## src/rtl/parking_lot.sv

```systemverilog
// parking_lot: entry and exit lane controllers, two concurrent Moore FSMs sharing one RFID reader
module parking_lot (
    input  logic clk,
    input  logic resetn,
    input  logic CarDetectEntry,
    input  logic CarDetectExit,
    input  logic ValidTag1,
    input  logic ValidationFail1,
    input  logic ValidTag2,
    input  logic ValidationFail2,
    input  logic PaymentDone,
    input  logic Timeout1,
    input  logic Timeout2,
    output logic ActivateRFID,
    output logic IssueTicket,
    output logic OpenEntryGate,
    output logic OpenExitGate,
    output logic startTimer1,
    output logic startTimer2,
    output logic InitPayment,
    output logic AssertError
);
    typedef enum logic [1:0] {E_IDLE, E_RFID, E_TICKET, E_OPEN} entryState_t;
    typedef enum logic [2:0] {X_IDLE, X_RFID, X_PAY, X_OPEN, X_ERROR} exitState_t;

    entryState_t entryState, entryNext;
    exitState_t  exitState, exitNext;
    logic        rfidEntry, rfidExit;

    // Entry lane next state; car detect only matters in idle
    always_comb begin
        entryNext = entryState;
        case (entryState)
            E_IDLE:   entryNext = CarDetectEntry ? E_RFID : E_IDLE;
            E_RFID:   entryNext = ValidTag1 ? E_OPEN : (ValidationFail1 ? E_TICKET : E_RFID);
            E_TICKET: entryNext = E_OPEN;
            E_OPEN:   entryNext = Timeout1 ? E_IDLE : E_OPEN;
            default:  entryNext = E_IDLE;
        endcase
    end

    // Entry lane state and registered outputs, decoded from the state being entered
    always_ff @(posedge clk or negedge resetn) begin
        if (!resetn) begin
            entryState    <= E_IDLE;
            rfidEntry     <= 1'b0;
            IssueTicket   <= 1'b0;
            OpenEntryGate <= 1'b0;
            startTimer1   <= 1'b0;
        end else begin
            entryState    <= entryNext;
            rfidEntry     <= entryNext == E_RFID;
            IssueTicket   <= entryNext == E_TICKET;
            OpenEntryGate <= entryNext == E_OPEN;
            startTimer1   <= entryNext == E_OPEN && entryState != E_OPEN;
        end
    end

    // Exit lane next state; the error state always falls back to idle after one cycle
    always_comb begin
        exitNext = exitState;
        case (exitState)
            X_IDLE:  exitNext = CarDetectExit ? X_RFID : X_IDLE;
            X_RFID:  exitNext = ValidTag2 ? X_PAY : (ValidationFail2 ? X_ERROR : X_RFID);
            X_PAY:   exitNext = PaymentDone ? X_OPEN : X_PAY;
            X_OPEN:  exitNext = Timeout2 ? X_IDLE : X_OPEN;
            X_ERROR: exitNext = X_IDLE;
            default: exitNext = X_IDLE;
        endcase
    end

    // Exit lane state and registered outputs
    always_ff @(posedge clk or negedge resetn) begin
        if (!resetn) begin
            exitState    <= X_IDLE;
            rfidExit     <= 1'b0;
            InitPayment  <= 1'b0;
            OpenExitGate <= 1'b0;
            startTimer2  <= 1'b0;
            AssertError  <= 1'b0;
        end else begin
            exitState    <= exitNext;
            rfidExit     <= exitNext == X_RFID;
            InitPayment  <= exitNext == X_PAY;
            OpenExitGate <= exitNext == X_OPEN;
            startTimer2  <= exitNext == X_OPEN && exitState != X_OPEN;
            AssertError  <= exitNext == X_ERROR;
        end
    end

    // The reader is shared, so it is enabled while either lane is reading a tag
    assign ActivateRFID = rfidEntry | rfidExit;
endmodule

```

## config.mk

```make
export PLATFORM = ihp-sg13g2
export DESIGN_NAME = parking_lot
export DESIGN_NICKNAME = d
export VERILOG_FILES = /design/src/rtl/parking_lot.sv
export SDC_FILE = /design/constraint.sdc
export NUM_CORES = 1
export LEC_CHECK = 0
export BUFFER_PORTS_ARGS = -buffer_cell sg13g2_buf_4
export CORE_AREA = 18 18 81 84
export DETAILED_ROUTE_END_ITERATION = 7
export DIE_AREA = 0 0 99 102
export GPL_TIMING_DRIVEN = 0
export SLEW_MARGIN = 20
export SYNTH_ARGS = -nofsm -noshare
export SYNTH_HDL_FRONTEND = slang
export SYNTH_SLANG_ARGS = --single-unit
```

## constraint.sdc

```tcl
create_clock -name clk -period 0.8 [get_ports clk]
set_clock_uncertainty 0.1 [all_clocks]
set_input_delay 0.04 -clock clk [delete_from_list [all_inputs] [get_ports clk]]
set_output_delay 0.04 -clock clk [all_outputs]
set_load 0.03 [all_outputs]
```

== Word level (Yosys, flattened, before mapping) ==
Cells that the tools add are included.
Word-level totals
  word-level logic and storage cells: 42
  register bits after elaboration: 14
  output and inout bits: 8
Cells by class
  equal/unequal tests: 15
  muxes and demuxes: 11
  reductions and logical operators: 4
  bitwise logic cells: 1
Operators by type and width (count)
  $eq 3x2->1 const B: 4
  $pmux 3 s4: 1
  $eq 2x2->1 const B: 4
  $mux 2: 4
  $pmux 2 s4: 1
  $eq 3x1->1 const B: 2
  $mux 3: 2
  $eq 2x1->1 const B: 2
  $eq 3x3->1 const B: 1
  $logic_not 3->1: 1
  $mux 1: 3
  $ne 3x2->1 const B: 1
  $logic_and 1x1->1: 2
  $logic_not 2->1: 1
  $ne 2x2->1 const B: 1
  $or 1x1->1: 1

== Longest topological paths before layout ==
Gate-level depths: netlist of the first run.
  depth in word-level cells: 5
  depth in mapped cells: 4
  depth with buffers taken out: 3

== Least setup slack after synthesis of the first run ==
OpenSTA, ideal clock, no wires.
  kind: flip-flop to flip-flop
  start: reg, netlist name AssertError
  end: reg exitState[0]
  cell stages (with the launch flop): 4
  path slack: 0.060 ns
  arrival time: 0.511 ns
  data required time: 0.572 ns
  period minus slack after synthesis: 0.740 ns
  setup time: 0.128 ns
  path through: dfrbpq_1 nand2b_1 a21o_1 o21ai_1
RTL lines
  to (signal assigned): line 82  | exitState <= exitNext;
  to (decl): line 27  | exitState_t exitState, exitNext;

== Final worst setup path of the first run ==
  start: in ValidTag2
  end: reg exitState[0]
Between the ends
  longest elaborated chain between the ends: 2
RTL lines
  from (decl): line 9  | input logic ValidTag2,
  $mux 3: line 64  | X_RFID: exitNext = ValidTag2 ? X_PAY : (ValidationFail2 ? X_ERROR : X_RFID);
  $pmux 3 s4: line 62  | case (exitState)
  via exitNext[0]: line 27
The timed path passes the listed nets, and every way through them passes these cells.

==> results.py, run 1 <==
metrics = {
    "flow_run": {
        "max_cap_violations": 0,
    },
    "critical_path": {
        "worst-path-buf-inv": 2,
        "path_cells": "dlygate4sd3_1, buf_4, nor2_1, a21oi_2, o21ai_1",
        "cp_data_arrival_time_ns": 0.72,
        "r2r_slack_ns": 0.07,
        "path_class": "primary input to flip-flop",
        "rr_worst_depth": 3,
        "critPathLaunchType": "primary input",
        "cp_slowest_cell": "dlygate4sd3_1",
        "cp.required_ns": 0.75,
        "crit_cells": 5,
        "cp_max_fo": 3,
        "crit_family": "buffers and inverters",
        "crit_path_end_kind": "flip-flop",
        "critPathMaxStageDelay_ns": 0.36,
    },
    "route": {
        "drt_first_pass_iters": 4,
        "via_count": 428,
        "vias_per_cell": 5.04,
        "ant_nets": 0,
        "drtIter0Drc": 12,
        "detail_route.wirelength_mm": 1.66,
        "drc": 0,
        "wl_per_cell_um": 19.6,
    },
    "placed_design": {
        "io_buffers": 18,
        "gp_congestion": 0.470,
        "hpwlAfterDp_mm": 1.34,
        "dp_slack_ns": -0.0187,
    },
    "logic_synthesis": {
        "yosysSeqAreaShare_pct": 63.7,
        "synth-seq-cells": 13,
        "ys.flop_type": "dfrbpq_1",
        "synthTopCellsByCount": "13 x dfrbpq_1, 8 x nand2_1, 7 x nor2_1, 6 x nand2b_1",
        "yosysWarnings": 1,
        "ys_types": 13,
        "netlist_area_um2": 1000,
        "synth.most_common_cell": "dfrbpq_1",
        "syn_area_per_cell_um2": 18.5,
        "synth_top_cell_area_share_pct": 63.7,
        "synth_nets": 65,
        "synth_top_area_cell": "dfrbpq_1",
        "synth.area.top_cells": "dfrbpq_1 64%, nand2_1 5.8%, nand2b_1 5.4%",
        "netlist_instances": 54,
    },
    "die": {
        "initial_utilization_pct": 24.9,
        "row_count": 17,
        "die-width_um": 99,
        "boundaryPins": 19,
        "die_area_um2": 10100,
        "die_height_um": 102,
        "taps": 0,
        "core_um2": 4010,
    },
    "grt": {
        "grt_max_degree": 9,
        "grt_pass1_vias": 451,
        "antenna_found_initial": 0,
        "grt_pass1_wl_mm": 2.70,
        "grtUsageTotal_pct": 2.56,
        "grt_overflow": 0,
    },
    "sta": {
        "finalHoldViolCount": 0,
        "worstMarginPinSlew_ns": 0.208,
        "fin_crit_ns": 0.773,
        "timing.final.crit_share_pct": 96.6,
        "layout_setup_ws_ns": 0.0272,
        "slew_headroom_pct": 91.7,
        "rsz0062_at_grt": "no",
        "max_clock_freq_ghz": 1.29,
        "drv_fanout": 0,
        "setup_viol": 0,
        "final_max_slew_viol_count": 0,
    },
    "clock_tree": {
        "clk_path_buf_depth": 2,
        "root_buffer": "buf_2",
        "ctsHtreeMaxLevel": 1,
        "numCtsBuffers": 3,
        "cts_tree": "done",
        "numClockSinks": 13,
        "clkTransAtPathRegs_ns": 0.07,
        "insertion_delay_ns": 0.17,
    },
    "pwr": {
        "p_int_uw": 1640,
        "ir_drop_mv": 11.6,
        "power_frac_seq_pct": 59.9,
        "sw_frac_of_total_pct": 25.5,
        "leakagePower_uw": 0.172,
        "power.density_nw_per_um2": 1540,
        "p_clk_share_pct": 9.2,
        "p_sw_uw": 560,
        "comb_power_share_pct": 30.9,
    },
    "final_layout": {
        "final_nets": 97,
        "layout-drive-gt1-share_pct": 27.1,
        "antenna_cells": 0,
        "fill_cells": 259,
        "fin_util_pct": 35.5,
        "syn2layout_area_growth_pct": 42.3,
    },
    "hold_path": {
        "holdCritPathClass": "primary input to flip-flop",
        "whs_path_depth": 4,
    },
    "run_status": {
        "status": "complete, no violations",
    },
}
==> cells by family after synthesis <==
group	Yosys count	synth area share, %
and+or+nand+nor	28	23.0
DFF	13	63.7
AOI/OAI and AO/OA	11	10.3
buffers and inverters	2	2.90
==> power by group through the flow <==
| stage | Clock, uW | Sequential [uW] | Combinational, uW |
|---|---|---|---|
| detailed placement | 0 | 1320 | 676 |
| finish | 201 | 1310 | 679 |
| global placement | 0 | 1320 | 655 |
| CTS | 210 | 1310 | 704 |
| global route | 236 | 1340 | 747 |
| floorplan | 0 | 1400 | 311 |
==> what timing repair did <==
action                                  CTS  global route
setup buffers                             0             1
endpoints found under the setup margin    4             5
hold endpoints to repair                 10             1
hold buffers                              6             1
gates resized for setup                   1             4
pin swaps                                 0             2
==> stage by stage <==
step / TNS [ns] / hold slack (ns) / area (um2) / total power [uW] / cells
final: 0 / 0.00716 / 1420 / 2200 / 85
after global routing: 0 / 0.0224 / 1420 / 2320 / 85
after detailed placement: -0.0206 / 0.0853 / 1280 / 2000 / 75
after CTS: 0 / 0.00519 / 1420 / 2220 / 85
after global placement: 0 / 0.0827 / 1260 / 1970 / 72
after floorplan: 0 / -0.00177 / 1000 / 1720 / 54
==> path summary, 6_finish.rpt <==
check | startpoint | end
worst max-delay path | ValidTag2 | exitState[0]
worst min-delay path | Timeout2 | exitState[1]
worst max register to register | exitState[0] | exitState[0]
worst min register to register | entryState[1] | rfidEntry
max in group asynchronous | resetn | IssueTicket
min in group asynchronous | resetn | rfidExit
==> area by class of cell <==
cell class	instances	area (um2)	area share, %
Inverter	1	5.44	0.383
Clock inverter	1	5.44	0.383
Multi-Input combinational cell	39	339	23.9
Clock buffer	3	27.2	1.91
Timing Repair Buffer	28	406	28.6
Sequential cell	13	639	44.9
==> state kept, by name, summed over array words and instances (netlist names) <==
| name | flops |
|---|---|
| rfidEntry | 1 |
| IssueTicket | 1 |
| InitPayment | 1 |
| exitState | 2 |
| entryState | 2 |
| OpenExitGate | 1 |
| OpenEntryGate | 1 |
| startTimer2 | 1 |
| startTimer1 | 1 |
| AssertError | 1 |
| rfidExit | 1 |
==> worst register-to-register path: stages (launching register included) <==
cell and delay, ns:
dfrbpq_2 0.24, nand2b_1 0.11, a21o_1 0.13, o21ai_1 0.04
==> cells in the final DEF (no fill, tap or decap) <==
| cell type | instances |
|---|---|
| buf_4 | 17 |
| dfrbpq_1 | 12 |
| nand2_1 | 8 |
| nor2_1 | 7 |
| dlygate4sd3_1 | 7 |
| nand2b_1 | 6 |
| o21ai_1 | 5 |
| a21oi_1 | 4 |
| buf_2 | 3 |
| buf_1 | 3 |
| inv_1 | 2 |
| nor2b_1 | 2 |
| nor3_1 | 2 |
| or2_1 | 2 |
| a21o_1 | 1 |
| a21oi_2 | 1 |
| nand3b_1 | 1 |
| dfrbpq_2 | 1 |
| buf_8 | 1 |
==> layer usage <==
| metal | global-route usage, % | vias to the layer above | wire (um) |
|---|---|---|---|
| Metal1 | - | 250 | - |
| Metal2 | 6.86 | 174 | 906 |
| Metal3 | 3.68 | 4 | 751 |
| Metal4 | 0 | 0 | 6 |
| Metal5 | 0 | - | 0 |
No activity file was read; power rests on OpenSTA's default activity.
==> inputs of run 2 (changes only) <==
GPL_ROUTABILITY_DRIVEN = 0   (was unset)
clock period = 1 ns   (was 0.8 ns; I/O delays follow)
==> results.py, run 2 (synthesis gave the netlist of run 1 again) <==
metrics = {
    "final_layout": {
        "reg_top3": "entryState: 2 flops, exitState: 2 flops",
        "fill_cells": 259,
        "final_cell_mix": "18 x buf_4, 13 x dfrbpq_1, 8 x nand2_1, 7 x nor2_1",
        "final_nets": 97,
        "layout-drive-gt1-share_pct": 25.9,
        "antenna_cells": 0,
        "fin_util_pct": 35.2,
        "syn2layout_area_growth_pct": 41.4,
        "layout_commonest_cell": "buf_4",
        "multi_input_comb_area_um2": 334,
        "seqCellArea_um2": 637,
    },
    "sta": {
        "final_max_slew_viol_count": 0,
        "max_clock_freq_ghz": 1.19,
        "setup_viol": 0,
        "slew_headroom_pct": 91.7,
        "finalHoldViolCount": 0,
        "fin_crit_ns": 0.839,
        "drv_fanout": 0,
        "setup_tns_ns": 0,
        "worstMarginPinSlew_ns": 0.209,
        "timing.final.crit_share_pct": 83.9,
        "layout_setup_ws_ns": 0.161,
        "rsz0062_at_grt": "no",
    },
    "route": {
        "metal2_length_um": 928,
        "vias_per_cell": 5.08,
        "drc": 0,
        "detail_route.wirelength_mm": 1.68,
        "wl_metal3_um": 737,
        "drtIter0Drc": 10,
        "drt_first_pass_iters": 2,
        "wl_per_cell_um": 19.7,
        "via_count": 432,
        "ant_nets": 0,
        "route.metal4.wl_um": 12,
    },
    "clock_tree": {
        "ctsHtreeMaxLevel": 1,
        "post-cts-setup-buffers": 0,
        "numCtsBuffers": 3,
        "insertion_delay_ns": 0.17,
        "clkTransAtPathRegs_ns": 0.07,
        "root_buffer": "buf_2",
        "clk_path_buf_depth": 2,
        "post_cts_resized": 0,
        "cts_tree": "done",
        "numClockSinks": 13,
    },
    "pwr": {
        "power.density_nw_per_um2": 1240,
        "leakagePower_uw": 0.172,
        "ir_drop_mv": 5.28,
        "p_total_uw": 1760,
    },
    "critical_path": {
        "path_class": "flip-flop to flip-flop",
        "crit_path_end_kind": "flip-flop",
        "critPathLaunchType": "flip-flop",
        "cp.required_ns": 0.95,
        "cp_max_fo": 8,
        "cp_data_arrival_time_ns": 0.79,
    },
    "hold_path": {
        "holdCritPathClass": "primary input to flip-flop",
    },
    "die": {
        "die_area_um2": 10100,
        "boundaryPins": 19,
        "initial_utilization_pct": 24.9,
        "die-width_um": 99,
        "row_count": 17,
        "core_um2": 4010,
        "die_height_um": 102,
        "taps": 0,
    },
    "placed_design": {
        "hpwlAfterDp_mm": 1.34,
        "io_buffers": 18,
        "dp_slack_ns": 0.181,
    },
    "run_status": {
        "status": "complete, no violations",
    },
    "grt": {
        "antenna_found_initial": 0,
        "grtUsageTotal_pct": 2.56,
        "grt_overflow": 0,
        "grt_max_degree": 9,
        "grt_pass1_vias": 451,
        "grt_pass1_wl_mm": 2.70,
    },
    "flow_run": {
        "max_cap_violations": 0,
    },
}
run 2: cell count changes in the layout (fill, tap and decap cells not counted):
cell	before	now
dlygate4sd3_1	7	6
a21oi_1	4	5
dfrbpq_2	1	0
buf_4	17	18
dfrbpq_1	12	13
a21oi_2	1	0
run 2: where the power goes:
| part | switching (uW) | internal [uW] | total (uW) |
|---|---|---|---|
| clock network | 96.9 | 63.1 | 160 |
| logic | 270 | 281 | 551 |
| registers | 82.4 | 963 | 1050 |
| total | 449 | 1310 | 1760 |
run 2: metal layers:
| layer | vias up | global-route usage, % | share of wire, % |
|---|---|---|---|
| Metal5 | - | 0 | 0 |
| Metal4 | 0 | 0 | 0.72 |
| Metal3 | 6 | 3.68 | 44 |
| Metal2 | 178 | 6.86 | 55 |
| Metal1 | 248 | - | - |
run 2: worst max-delay path, stage by stage (launching register included):
cell      delay (ns)
dfrbpq_1        0.20
buf_8           0.07
buf_1           0.14
nand2_1         0.09
o21ai_1         0.05
a21oi_1         0.07
run 2: final cells by class:
class                   instances  area share, %
repair buffers                 27           27.0
multi-input cells              39           23.6
clock inverters                 1          0.385
clock buffers                   3           1.93
plain buffers                   1           1.67
flip-flops and latches         13           45.1
inverters                       1          0.385
run 2: worst paths after layout:
| check | endpoint | startpoint | depth (start not counted) | slack [ns] |
|---|---|---|---|---|
| max in group asynchronous | IssueTicket | resetn | 2 | 0.58 |
| worst min-delay path | entryState[0] | Timeout1 | 4 | 0.02 |
| worst max register to register | entryState[0] | entryState[1] | 5 | 0.16 |
| worst min register to register | InitPayment | AssertError | 1 | 0.21 |
| min in group asynchronous | rfidExit | resetn | 2 | 0.12 |
| worst max-delay path | entryState[0] | entryState[1] | 5 | 0.16 |
run 2: what timing repair did:
action	4_1_cts	5_1_grt
hold buffers	6	0
endpoints found under the setup margin	0	0
endpoints found under the hold margin	8	0
run 2: per-stage QoR:
stage | std cells | hold slack, ns | instance area, um2
4_1_cts | 85 | 0.0152 | 1410
6_report | 85 | 0.0209 | 1410
5_1_grt | 85 | 0.0327 | 1410
2_1_floorplan | 54 | 0.00823 | 1000
3_3_place_gp | 72 | 0.0927 | 1260
3_5_place_dp | 75 | 0.0953 | 1280
